===== config.mk =====
export PLATFORM = ihp-sg13g2
export DESIGN_NAME = load_store_unit
export DESIGN_NICKNAME = d
export VERILOG_FILES = /design/src/rtl/lsu_pkg.sv /design/src/rtl/lsu_load_extract.sv /design/src/rtl/load_store_unit.sv
export SDC_FILE = /design/constraint.sdc
export NUM_CORES = 1
export LEC_CHECK = 0
export BUFFER_PORTS_ARGS = -buffer_cell sg13g2_buf_1
export CAP_MARGIN = 15
export CORE_ASPECT_RATIO = 1.4
export CORE_UTILIZATION = 49
export CTS_CLUSTER_DIAMETER = 120
export DETAILED_ROUTE_END_ITERATION = 10
export GPL_TIMING_DRIVEN = 1
export PLACE_DENSITY = 0.79
export SETUP_SLACK_MARGIN = 0.05
export SLEW_MARGIN = 5
export SYNTH_ARGS = -nofsm -noshare
export SYNTH_HDL_FRONTEND = slang
export SYNTH_HIERARCHICAL = 1
export SYNTH_SLANG_ARGS = --single-unit

===== constraint.sdc =====
create_clock -name i_clk -period 0.95 [get_ports i_clk]
set_input_delay 0.0475 -clock i_clk [delete_from_list [all_inputs] [get_ports i_clk]]
set_output_delay 0.0475 -clock i_clk [all_outputs]
set_load 0.005 [all_outputs]

===== src/rtl/lsu_pkg.sv =====
// Shared types and constants for the load/store unit: funct3 widths, FSM states, lane geometry.
// No logic; imported by load_store_unit and lsu_load_extract.
// No flow control here.
package lsu_pkg;

  localparam logic [2:0] F3_B  = 3'b000;
  localparam logic [2:0] F3_H  = 3'b001;
  localparam logic [2:0] F3_W  = 3'b010;
  localparam logic [2:0] F3_BU = 3'b100;
  localparam logic [2:0] F3_HU = 3'b101;

  localparam int BYTE_W = 8;
  localparam int HALF_W = 16;
  localparam int WORD_W = 32;

  typedef enum logic {
    ST_IDLE  = 1'b0,
    ST_MERGE = 1'b1
  } lsu_state_e;

endpackage


===== src/rtl/lsu_load_extract.sv =====
// Load lane select with sign/zero extension of the memory word.
// Latency: combinational. Backpressure: none.
// Unknown funct3 yields zero.
module lsu_load_extract
  import lsu_pkg::*;
(
  input  logic [WORD_W-1:0] word,
  input  logic [2:0]        funct3,
  input  logic [1:0]        lane,
  output logic [WORD_W-1:0] data
);

  logic [BYTE_W-1:0] byte_sel;
  logic [HALF_W-1:0] half_sel;

  always_comb begin
    case (lane)
      2'd0:    byte_sel = word[7:0];
      2'd1:    byte_sel = word[15:8];
      2'd2:    byte_sel = word[23:16];
      default: byte_sel = word[31:24];
    endcase
    half_sel = lane[1] ? word[31:16] : word[15:0];

    case (funct3)
      F3_B:    data = {{24{byte_sel[7]}}, byte_sel};
      F3_H:    data = {{16{half_sel[15]}}, half_sel};
      F3_W:    data = word;
      F3_BU:   data = {24'd0, byte_sel};
      F3_HU:   data = {16'd0, half_sel};
      default: data = '0;
    endcase
  end

endmodule


===== src/rtl/load_store_unit.sv =====
// RV32I MEM-stage load/store initiator; sub-word stores run read-modify-write. LSU_MISALIGN_TRAP_EN enables misalignment trapping.
// Latency: loads/SW 1 cycle, SB/SH 2 cycles (read+stall, then merge write).
// Backpressure: o_stall held for the read cycle of SB/SH only, never two cycles running.
module load_store_unit
  import lsu_pkg::*;
#(
  parameter int ADDR_W = 32
) (
  input  logic              i_clk,
  input  logic              i_rst_n,
  input  logic              i_valid,
  input  logic              i_load,
  input  logic              i_store,
  input  logic [2:0]        i_funct3,
  input  logic [ADDR_W-1:0] i_addr,
  input  logic [31:0]       i_store_data,
  output logic [31:0]       o_load_data,
  output logic              o_stall,
  output logic              o_misaligned,
  output logic              o_mem_read,
  output logic              o_mem_write,
  output logic [ADDR_W-1:0] o_mem_address,
  output logic [31:0]       o_mem_write_data,
  input  logic [31:0]       i_mem_read_data
);

  lsu_state_e        state_q, state_d;
  logic [31:0]       word_q;
  logic [ADDR_W-1:0] addr_q;
  logic [1:0]        lane_q;
  logic              half_q;
  logic [15:0]       data_q;

  logic              is_ld, is_st, legal_ld, legal_st, is_half, is_word;
  logic              misaligned, do_ld, do_st, start_rmw;
  logic [ADDR_W-1:0] word_addr;
  logic [31:0]       extract_data, merge_data;

  assign is_ld     = i_valid & i_load & ~i_store;
  assign is_st     = i_valid & i_store & ~i_load;
  assign legal_ld  = i_funct3 inside {F3_B, F3_H, F3_W, F3_BU, F3_HU};
  assign legal_st  = i_funct3 inside {F3_B, F3_H, F3_W};
  assign is_half   = (i_funct3[1:0] == 2'b01);
  assign is_word   = (i_funct3 == F3_W);
  assign word_addr = {i_addr[ADDR_W-1:2], 2'b00};

`ifdef LSU_MISALIGN_TRAP_EN
  assign misaligned = (state_q == ST_IDLE) && ((is_ld && legal_ld) || (is_st && legal_st)) &&
                      ((is_half && i_addr[0]) || (is_word && (i_addr[1:0] != 2'b00)));
`else
  assign misaligned = 1'b0;
`endif

  assign do_ld = is_ld & legal_ld & ~misaligned;
  assign do_st = is_st & legal_st & ~misaligned;

  lsu_load_extract u_extract (
    .word   (i_mem_read_data),
    .funct3 (i_funct3),
    .lane   (i_addr[1:0]),
    .data   (extract_data)
  );

  always_comb begin
    merge_data = word_q;
    if (half_q) begin
      if (lane_q[1]) merge_data[31:16] = data_q;
      else           merge_data[15:0]  = data_q;
    end else begin
      case (lane_q)
        2'd0:    merge_data[7:0]   = data_q[7:0];
        2'd1:    merge_data[15:8]  = data_q[7:0];
        2'd2:    merge_data[23:16] = data_q[7:0];
        default: merge_data[31:24] = data_q[7:0];
      endcase
    end
  end

  always_comb begin
    state_d          = state_q;
    start_rmw        = 1'b0;
    o_mem_read       = 1'b0;
    o_mem_write      = 1'b0;
    o_mem_address    = '0;
    o_mem_write_data = '0;
    o_load_data      = '0;
    o_stall          = 1'b0;
    o_misaligned     = misaligned;
    case (state_q)
      ST_IDLE: begin
        if (do_ld) begin
          o_mem_read    = 1'b1;
          o_mem_address = word_addr;
          o_load_data   = extract_data;
        end else if (do_st && is_word) begin
          o_mem_write      = 1'b1;
          o_mem_address    = word_addr;
          o_mem_write_data = i_store_data;
        end else if (do_st) begin
          o_mem_read    = 1'b1;
          o_mem_address = word_addr;
          o_stall       = 1'b1;
          start_rmw     = 1'b1;
          state_d       = ST_MERGE;
        end
      end
      ST_MERGE: begin
        o_mem_write      = 1'b1;
        o_mem_address    = addr_q;
        o_mem_write_data = merge_data;
        state_d          = ST_IDLE;
      end
      default: state_d = ST_IDLE;
    endcase
    // Reset is synchronous, so outputs are forced quiet to drop a pending merge write.
    if (!i_rst_n) begin
      start_rmw        = 1'b0;
      o_mem_read       = 1'b0;
      o_mem_write      = 1'b0;
      o_mem_address    = '0;
      o_mem_write_data = '0;
      o_load_data      = '0;
      o_stall          = 1'b0;
      o_misaligned     = 1'b0;
    end
  end

  always_ff @(posedge i_clk) begin
    if (!i_rst_n) begin
      state_q <= ST_IDLE;
      word_q  <= '0;
      addr_q  <= '0;
      lane_q  <= '0;
      half_q  <= 1'b0;
      data_q  <= '0;
    end else begin
      state_q <= state_d;
      if (start_rmw) begin
        word_q <= i_mem_read_data;
        addr_q <= word_addr;
        lane_q <= i_addr[1:0];
        half_q <= is_half;
        data_q <= i_store_data[15:0];
      end
    end
  end

endmodule


==> results.sh, run 1 <==
export IMPL_outcome="complete, but fails checks"
export IMPL_violations="max-fanout violations, negative setup slack"
export IMPL_area_delta_synth_final_pct=57.5
export IMPL_num_vias=7248
export IMPL_tightest_slew_ns=0.261
export IMPL_fin_crit_sh=1.33
export IMPL_setup_viol=178
export IMPL_instances_no_fill=1224
export IMPL_synth_largest_area_cell="dfrbpq_1"
export IMPL_clkPwrFrac=0.395
export IMPL_vdd_drop_max_mv=21.0
export IMPL_fmax_ghz=0.791
export IMPL_drt_iter0_drc=556
export IMPL_synth_top_area_frac=0.366
export IMPL_p_sw_frac=0.181
export IMPL_cts_sinks=82
export IMPL_io_pins=204
export IMPL_io_buffers=200
export IMPL_hold_class="input pin to flip-flop"
export IMPL_clk_pin_slew_ns=0.03
export IMPL_num_fill_cells=852
export IMPL_drv_fanout=1
export IMPL_grt_pass1_vias=6756
export IMPL_synth_ff_type="dfrbpq_1"
export IMPL_rows=46
export IMPL_power_frac_seq=0.500
export IMPL_ant_nets=0
export IMPL_drt_total_wl_um=33700
export IMPL_dieArea_mm2=0.0342
export IMPL_p_sw_mw=1.72
export IMPL_track_usage=0.127
export IMPL_required_ns=0.90
export IMPL_leakage_nw=461
export IMPL_yosysWarnings=4
export IMPL_cts_tree="done"
export IMPL_critPathMaxFanout=8
export IMPL_wl_metal2_um=18200
export IMPL_syn_inst=769
export IMPL_synth_distinct_cells=34
export IMPL_htree_levels=4
export IMPL_rsz0062_at_grt="true"
export IMPL_yosysMostFrequentCell="nand2_1"
export IMPL_syn_area_per_cell_um2=14.3
export IMPL_core_mm2=0.0219
export IMPL_critPathCaptureType="primary output"
export IMPL_final_area_mm2=0.0173
export IMPL_netlist_top_cells_count="nand2_1 (102), and2_1 (89), dfrbpq_1 (82)"
export IMPL_synth_yosys_seq_area_share=0.366
export IMPL_grt_pass1_wl_um=49000
export IMPL_slew_violations=0
export IMPL_dr_wl_metal3_um=12200
export IMPL_critical_path_class="flip-flop to primary output"
export IMPL_netlist_area_mm2=0.0110
export IMPL_start_kind="flip-flop"
export IMPL_antennaDiodeCount=0
export IMPL_die_width_um=161
export IMPL_fin_ws_ns=-0.314
export IMPL_grt_max_degree=17
export IMPL_first_pass_iters=5
export IMPL_place_area_mm2=0.0140
export IMPL_cts_root_buf="buf_8"
export IMPL_viasPerCell=5.92
export IMPL_die_h_um=212
export IMPL_hold_violations=0
export IMPL_ys_top_cells_by_area="dfrbpq_1 (37%), mux2_1 (13%), and2_1 (7.4%)"
export IMPL_fin_nets=1316
export IMPL_clockBufferDepth=2
export IMPL_yosys_register_bits=82
export IMPL_drv_cap=0
export IMPL_internal_power_mw=7.80
export IMPL_drive_above_1_share=0.237
export IMPL_worstPathArrival_ns=1.22
export IMPL_dp_hpwl_um=24600
export IMPL_antenna_found_initial=0
export IMPL_wl_metal4_um=3240
export IMPL_drc=0
export IMPL_tap_cells=0
export IMPL_relSlewSlack=0.896
export IMPL_cts_buffers=17
export IMPL_skew_ns=0.00239
export IMPL_place_ws_ns=-0.174
export IMPL_overflow=0
export IMPL_placed_cells=1142
export IMPL_pwr_share_comb=0.105
export IMPL_fin_crit_ns=1.26
export IMPL_wire_per_inst_um=27.5
export IMPL_gp_congestion=0.564
export IMPL_power_per_cell_area_mw_per_mm2=551
export IMPL_start_util=0.502
export IMPL_clk_latency_ns=0.29
layout make-up:
class	count	area [um^2]	share of cell area
clock inverters	14	76.2	0.00441
repair buffers	411	5240	0.303
inverters	41	227	0.0131
clock buffers	17	749	0.0434
flip-flops and latches	82	4030	0.233
tie cells	85	617	0.0357
multi-input cells	574	6340	0.367
kinds of logic after synthesis:
group | after synthesis | synth area share
AOI/OAI and AO/OA | 173 | 0.161
muxes | 76 | 0.126
and+or+nand+nor | 324 | 0.260
xor gates and xnor gates | 1 | 0.00132
DFF | 82 | 0.366
buffers and inverters | 111 | 0.0847
other | 2 | 0.00132
critical path, cell delays in order, from the launching register on:
cell	delay (ns)
dfrbpq_2	0.26
buf_8	0.13
buf_16	0.07
nand2_1	0.07
a221oi_1	0.19
a21o_1	0.12
buf_2	0.07
flip-flops by register name, summed over array words and instances (netlist names):
register,cells
half_q,1
lane_q,2
word_q,32
state_q,1
data_q,16
addr_q,30
worst paths after layout:
check,start,end,slack [ns],cells after the start
min,i_addr[21],addr_q[21]$_SDFFE_PN0P_,0.02,4
max,lane_q[1]$_SDFFE_PN0P_,o_mem_write_data[31],-0.31,6
min reg2reg,addr_q[3]$_SDFFE_PN0P_,addr_q[3]$_SDFFE_PN0P_,0.31,2
max reg2reg,state_q$_SDFF_PN0_,lane_q[0]$_SDFFE_PN0P_,-0.24,8
cell usage in the layout, fill, tap and decap left out:
| cell | count |
|---|---|
| buf_2 | 90 |
| a21oi_1 | 18 |
| mux2_1 | 76 |
| nor3_1 | 9 |
| buf_8 | 56 |
| dfrbpq_1 | 77 |
| nor3_2 | 2 |
| nor2b_2 | 2 |
| nor2_1 | 3 |
| dfrbpq_2 | 5 |
| a221oi_1 | 9 |
| tielo | 3 |
| buf_1 | 213 |
| nand3b_1 | 10 |
| nor2b_1 | 10 |
| nor4_2 | 1 |
| or3_1 | 1 |
| o21ai_1 | 75 |
| nand3_1 | 23 |
| and2_1 | 87 |
| and3_2 | 1 |
| nand2_1 | 62 |
| xnor2_1 | 1 |
| inv_1 | 53 |
| tiehi | 82 |
| or2_1 | 32 |
| buf_4 | 5 |
| and3_1 | 10 |
| a21oi_2 | 39 |
| nand2b_1 | 24 |
| nand2b_2 | 1 |
| nand2_2 | 40 |
| inv_2 | 2 |
| buf_16 | 41 |
| or4_1 | 1 |
| a22oi_1 | 15 |
| a21o_1 | 17 |
| dlygate4sd3_1 | 23 |
| nor2_2 | 3 |
| and2_2 | 2 |
power by group through the flow:
| stage | clock (mW) | combinational, mW | sequential, mW |
|---|---|---|---|
| final | 3.76 | 1.00 | 4.75 |
| after CTS | 3.77 | 0.923 | 4.75 |
| after floorplan | 0 | 0.431 | 4.78 |
| after detailed placement | 0 | 0.781 | 4.79 |
| after global routing | 3.94 | 1.07 | 4.76 |
| after global placement | 0 | 0.769 | 4.79 |
metrics by stage:
step	util	setup TNS [ns]	power (mW)	hold slack (ns)
floorplan	-	-0.425	5.21	0.170
global placement	0.642	-17.03	5.56	0.287
detailed placement	0.642	-18.81	5.57	0.291
CTS	0.765	-36.10	9.45	0.00141
global route	0.790	-48.20	9.77	0.00824
finish	0.790	-37.59	9.51	0.0201
what timing repair did:
item                                    4_1_cts  5_1_grt
resized for setup                           196       89
pin swaps                                    31       29
endpoints found under the hold margin        23        0
setup buffers                                21        9
hold buffers                                 23        0
cloned                                        0        0
endpoints found under the setup margin      177      179
metal layers:
layer   track usage  up-vias  part of all wire
Metal3        0.161      415              0.36
Metal2        0.358     3374              0.54
Metal4       0.0122        0             0.096
Metal5            0        -                 0
Metal1            -     3459                 -
Power figures use the tool's default switching activity.
==> run 2, diff against run 1 <==
CORE_MARGIN = 35   (was default)
==> run 2 against run 1 <==
  * The flow still finishes with violations (max-fanout violations, negative setup slack)
  * Routed wire length rose by 14%
  * Die area increased by 42%
  * Design area shrank 2.3%
  * Worst setup slack worse by 0.055 ns
  * Count of clock-buffer cells in the layout unchanged
  * Register-to-register slack worse by 0.06 ns
  * Sequential power barely moved
  * Worst hold slack worse by 0.0049 ns
  * Highest routed layer is now Metal5
==> results.sh, run 2 (synthesis results as in run 1) <==
export IMPL_outcome="complete, but fails checks"
export IMPL_violations="max-fanout violations, negative setup slack"
export IMPL_relSlewSlack=0.903
export IMPL_fin_total_pwr_mw=9.52
export IMPL_reg2reg_from="state_q$_SDFF_PN0_"
export IMPL_rsz0062_at_grt="true"
export IMPL_hp_start="i_addr[25]"
export IMPL_num_vias=7381
export IMPL_track_usage=0.0971
export IMPL_viasPerCell=6.11
export IMPL_cts_tree="done"
export IMPL_dr_wl_metal3_um=14700
export IMPL_start_util=0.500
export IMPL_top_layer="Metal5"
export IMPL_antennaDiodeCount=0
export IMPL_tightest_slew_ns=0.244
export IMPL_cts_sinks=82
export IMPL_drc=0
export IMPL_critPathCaptureType="primary output"
export IMPL_drv_fanout=1
export IMPL_cts_buffers=17
export IMPL_drt_total_wl_um=38400
export IMPL_skew_ns=0.00806
export IMPL_worstPathArrival_ns=1.27
export IMPL_reg_largest_list="word_q x32, addr_q x30, data_q x16"
export IMPL_hold_class="input pin to flip-flop"
export IMPL_rr_worst_depth=8
export IMPL_drt_iter0_drc=609
export IMPL_grt_max_degree=17
export IMPL_drive_above_1_share=0.220
export IMPL_fin_crit_ns=1.32
export IMPL_drv_cap=0
export IMPL_gp_congestion=0.557
export IMPL_dieArea_mm2=0.0485
export IMPL_clk_latency_ns=0.30
export IMPL_leakage_nw=492
export IMPL_wl_metal4_um=3970
export IMPL_fin_ws_ns=-0.369
export IMPL_antenna_found_initial=0
export IMPL_slew_violations=0
export IMPL_critical_path_class="flip-flop to primary output"
export IMPL_vdd_drop_max_mv=12.7
export IMPL_first_pass_iters=5
export IMPL_io_buffers=200
export IMPL_required_ns=0.90
export IMPL_htree_levels=4
export IMPL_tap_cells=0
export IMPL_place_ws_ns=-0.181
export IMPL_top_register="word_q"
export IMPL_reg2reg_to="lane_q[1]$_SDFFE_PN0P_"
export IMPL_die_h_um=247
export IMPL_rrSetupSlack_ns=-0.30
export IMPL_final_common_cell="buf_1"
export IMPL_core_mm2=0.0220
export IMPL_clk_pin_slew_ns=0.03
export IMPL_io_pins=204
export IMPL_largest_reg_flops=32
export IMPL_wl_metal2_um=19800
export IMPL_hold_violations=0
export IMPL_setup_viol=179
export IMPL_clockBufferDepth=2
export IMPL_startpoint="half_q$_SDFFE_PN0P_"
export IMPL_dp_hpwl_um=28000
export IMPL_grt_pass1_wl_um=52900
export IMPL_endpoint="o_mem_write_data[7]"
export IMPL_ant_nets=0
export IMPL_grt_pass1_vias=6817
export IMPL_fin_crit_sh=1.39
export IMPL_wire_per_inst_um=31.8
export IMPL_critPathMaxFanout=8
export IMPL_area_delta_synth_final_pct=53.9
export IMPL_fin_nets=1300
export IMPL_start_kind="flip-flop"
export IMPL_die_width_um=196
export IMPL_power_per_cell_area_mw_per_mm2=564
export IMPL_final_cell_mix="buf_1 (189), buf_2 (106), nand2_1 (98)"
export IMPL_cts_root_buf="buf_8"
export IMPL_rows=46
export IMPL_fmax_ghz=0.758
export IMPL_overflow=0
[run 2: report_power, final]
group | switching [mW] | total (mW) | internal [mW]
Combinational | 0.507 | 0.998 | 0.491
Sequential | 0.0209 | 4.75 | 4.73
Clock | 1.21 | 3.77 | 2.56
[run 2: final cells by class]
type / count / area [um^2]
multi-input combinational: 574 / 6210
fill: 855 / 5070
clock inverter: 14 / 76.2
clock buffer: 17 / 749
tie: 85 / 617
inverter: 41 / 229
sequential: 82 / 4020
timing repair buffer: 395 / 4980
[run 2: timing repair]
item / 4_1_cts / 5_1_grt
pin swaps: 29 / 25
setup buffers: 9 / 12
hold buffers: 21 / 0
endpoints found under the hold margin: 21 / 0
setup endpoints to repair: 179 / 176
resized for setup: 183 / 78
[run 2: worst min path at each step]
stage	end	slack (ns)	cells past startpoint
finish	addr_q[25]$_SDFFE_PN0P_	0.02	4
global route	addr_q[14]$_SDFFE_PN0P_	0.005	4
CTS	addr_q[3]$_SDFFE_PN0P_	0.002	4
detailed placement	addr_q[16]$_SDFFE_PN0P_	0.29	4
global placement	addr_q[13]$_SDFFE_PN0P_	0.29	2
floorplan	o_mem_write_data[10]	0.17	2
[run 2: through the flow]
stage	instances	area, um^2	TNS, ns	util	hold slack (ns)
6_report	1208	16900	-43.97	0.769	0.0152
4_1_cts	1198	16300	-34.04	0.743	0.00165
5_1_grt	1208	16900	-52.65	0.769	0.00470
3_3_place_gp	1137	13900	-17.79	0.635	0.287
3_5_place_dp	1137	13900	-20.26	0.635	0.292
2_1_floorplan	852	11600	-0.425	-	0.170
[run 2: metal layers]
| layer | up-vias | GRT usage |
|---|---|---|
| Metal3 | 492 | 0.133 |
| Metal2 | 3448 | 0.261 |
| Metal1 | 3437 | - |
| Metal4 | 4 | 0.00820 |
| Metal5 | - | 0 |
[run 2: critical path, cell delays in order (launching register included)]
cell and delay [ns]:
dfrbpq_2 0.20, nand2b_2 0.11, buf_1 0.08, nor2b_2 0.12, buf_8 0.10, mux2_1 0.17
a21o_1 0.12, buf_2 0.09
==> run 3, diff against run 2 <==
HOLD_SLACK_MARGIN = 0.03   (was default)
==> run 3 against run 2 <==
  * The run still ends with max-fanout violations, negative setup slack unresolved
  * Count of clock-buffer cells in the layout stayed put
  * Core utilization is 3.0 points higher
  * Worst hold slack better by 0.031 ns
  * Critical path type unchanged
==> results.sh, run 3 (synthesis results as in run 1) <==
export IMPL_grt_pass1_wl_um=54900
export IMPL_fin_crit_sh=1.40
export IMPL_drt_iter0_drc=681
export IMPL_multi_input_area_mm2=0.00624
export IMPL_final_area_mm2=0.0175
export IMPL_dr_wl_metal3_um=15300
export IMPL_ant_nets=0
export IMPL_wl_metal2_um=20500
export IMPL_setup_tns_final_ns=-45.53
export IMPL_cts_tree="done"
export IMPL_drv_cap=0
export IMPL_grt_max_degree=17
export IMPL_place_area_mm2=0.0139
export IMPL_whs_ns=0.0460
export IMPL_leakage_nw=474
export IMPL_num_fill_cells=769
export IMPL_largest_reg_flops=32
export IMPL_fin_nets=1331
export IMPL_wl_metal4_um=5680
export IMPL_antennaDiodeCount=0
export IMPL_crit_slowest_cell="dfrbpq_2"
export IMPL_critPathMaxFanout=8
export IMPL_antenna_found_initial=0
export IMPL_die_h_um=247
export IMPL_dp_hpwl_um=28000
export IMPL_io_pins=204
export IMPL_cts_root_buf="buf_8"
export IMPL_outcome="complete, but fails checks"
export IMPL_hold_class="input pin to flip-flop"
export IMPL_cp_cell_sequence="nand2b_2 -> buf_1 -> nor2b_2 -> buf_8 -> mux2_1 -> a21o_1 -> buf_2"
export IMPL_violations="max-fanout violations, negative setup slack"
export IMPL_start_kind="flip-flop"
export IMPL_num_vias=7715
export IMPL_area_delta_synth_final_pct=59.9
export IMPL_drv_fanout=1
export IMPL_io_buffers=200
export IMPL_clk_latency_ns=0.30
export IMPL_clockBufferDepth=2
export IMPL_core_mm2=0.0220
export IMPL_gp_congestion=0.557
export IMPL_wire_per_inst_um=33.5
export IMPL_htree_levels=4
export IMPL_grt_pass1_vias=7037
export IMPL_hold_violations=0
export IMPL_power_per_cell_area_mw_per_mm2=550
export IMPL_crit_path_max_incr_delay_ns=0.20
export IMPL_setup_viol=179
export IMPL_viasPerCell=6.23
export IMPL_tightest_slew_ns=0.254
export IMPL_die_width_um=196
export IMPL_clk_pin_slew_ns=0.03
export IMPL_final_cell_mix="buf_1 (180), buf_2 (118), nand2_1 (96)"
export IMPL_overflow=0
export IMPL_worstPathArrival_ns=1.28
export IMPL_start_util=0.500
export IMPL_drt_total_wl_um=41500
export IMPL_fmax_ghz=0.751
export IMPL_slew_violations=0
export IMPL_fin_crit_ns=1.33
export IMPL_tap_cells=0
export IMPL_rsz0062_at_grt="true"
export IMPL_first_pass_iters=5
export IMPL_relSlewSlack=0.899
export IMPL_drc=0
export IMPL_dieArea_mm2=0.0485
export IMPL_cts_sinks=82
export IMPL_drive_above_1_share=0.234
export IMPL_holdPathStages=3
export IMPL_critPathCaptureType="primary output"
export IMPL_rr_worst_depth=8
export IMPL_track_usage=0.101
export IMPL_skew_ns=0.0131
export IMPL_reg_largest_list="word_q x32, addr_q x30, data_q x16"
export IMPL_vdd_drop_max_mv=17.4
export IMPL_rows=46
export IMPL_top_register="word_q"
export IMPL_critical_path_class="flip-flop to primary output"
export IMPL_required_ns=0.90
export IMPL_seq_area_mm2=0.00402
export IMPL_fin_ws_ns=-0.381
export IMPL_final_common_cell="buf_1"
export IMPL_cts_buffers=17
## run 3: power by group
group / internal (mW) / total, mW / switching, mW
Sequential: 4.73 / 4.75 / 0.0230
Combinational: 0.560 / 1.09 / 0.534
Clock: 2.56 / 3.81 / 1.24
Total: 7.85 / 9.65 / 1.80
## run 3: cell type report
type,instances,area share
multi-input cells,574,0.356
inverters,41,0.0130
clock buffers,17,0.0427
flip-flops and latches,82,0.229
repair buffers,426,0.320
clock inverters,14,0.00434
tie cells,85,0.0352
## run 3: final timing paths
check | startpoint | endpoint | slack, ns
worst min register to register | addr_q[5]$_SDFFE_PN0P_ | addr_q[5]$_SDFFE_PN0P_ | 0.31
worst max-delay path | half_q$_SDFFE_PN0P_ | o_mem_write_data[6] | -0.38
worst min-delay path | i_store_data[3] | data_q[3]$_SDFFE_PN0P_ | 0.05
worst max register to register | state_q$_SDFF_PN0_ | word_q[14]$_SDFFE_PN0P_ | -0.33
## run 3: per-layer routing
metal   global-route usage  vias to the layer above  share of wire
Metal4             0.00812                        0           0.14
Metal2               0.274                     3562           0.50
Metal5                   0                        -              0
Metal3               0.135                      655           0.37
Metal1                   -                     3498              -
## run 3: repair_timing
action | in CTS | in global routing
pin swaps | 29 | 45
hold endpoints to repair | 42 | 1
resized for setup | 183 | 113
setup endpoints to repair | 179 | 179
hold buffers | 42 | 1
setup buffers | 9 | 20
## run 3: worst max-delay path, delay by kind of cell (launching register included)
family | cells | cell delay, ns
buffers and inverters | 3 | 0.26
muxes | 1 | 0.19
DFF | 1 | 0.20
AOI/OAI and AO/OA | 1 | 0.12
and+or+nand+nor | 2 | 0.23
## run 3: metrics by stage
stage,utilization,power (mW),std cells,setup slack [ns]
after detailed placement,0.635,5.57,1137,-0.181
after global routing,0.799,9.90,1239,-0.425
final,0.799,9.65,1239,-0.381
after CTS,0.758,9.50,1219,-0.286
after global placement,0.635,5.55,1137,-0.159
after floorplan,-,5.21,852,-0.0387
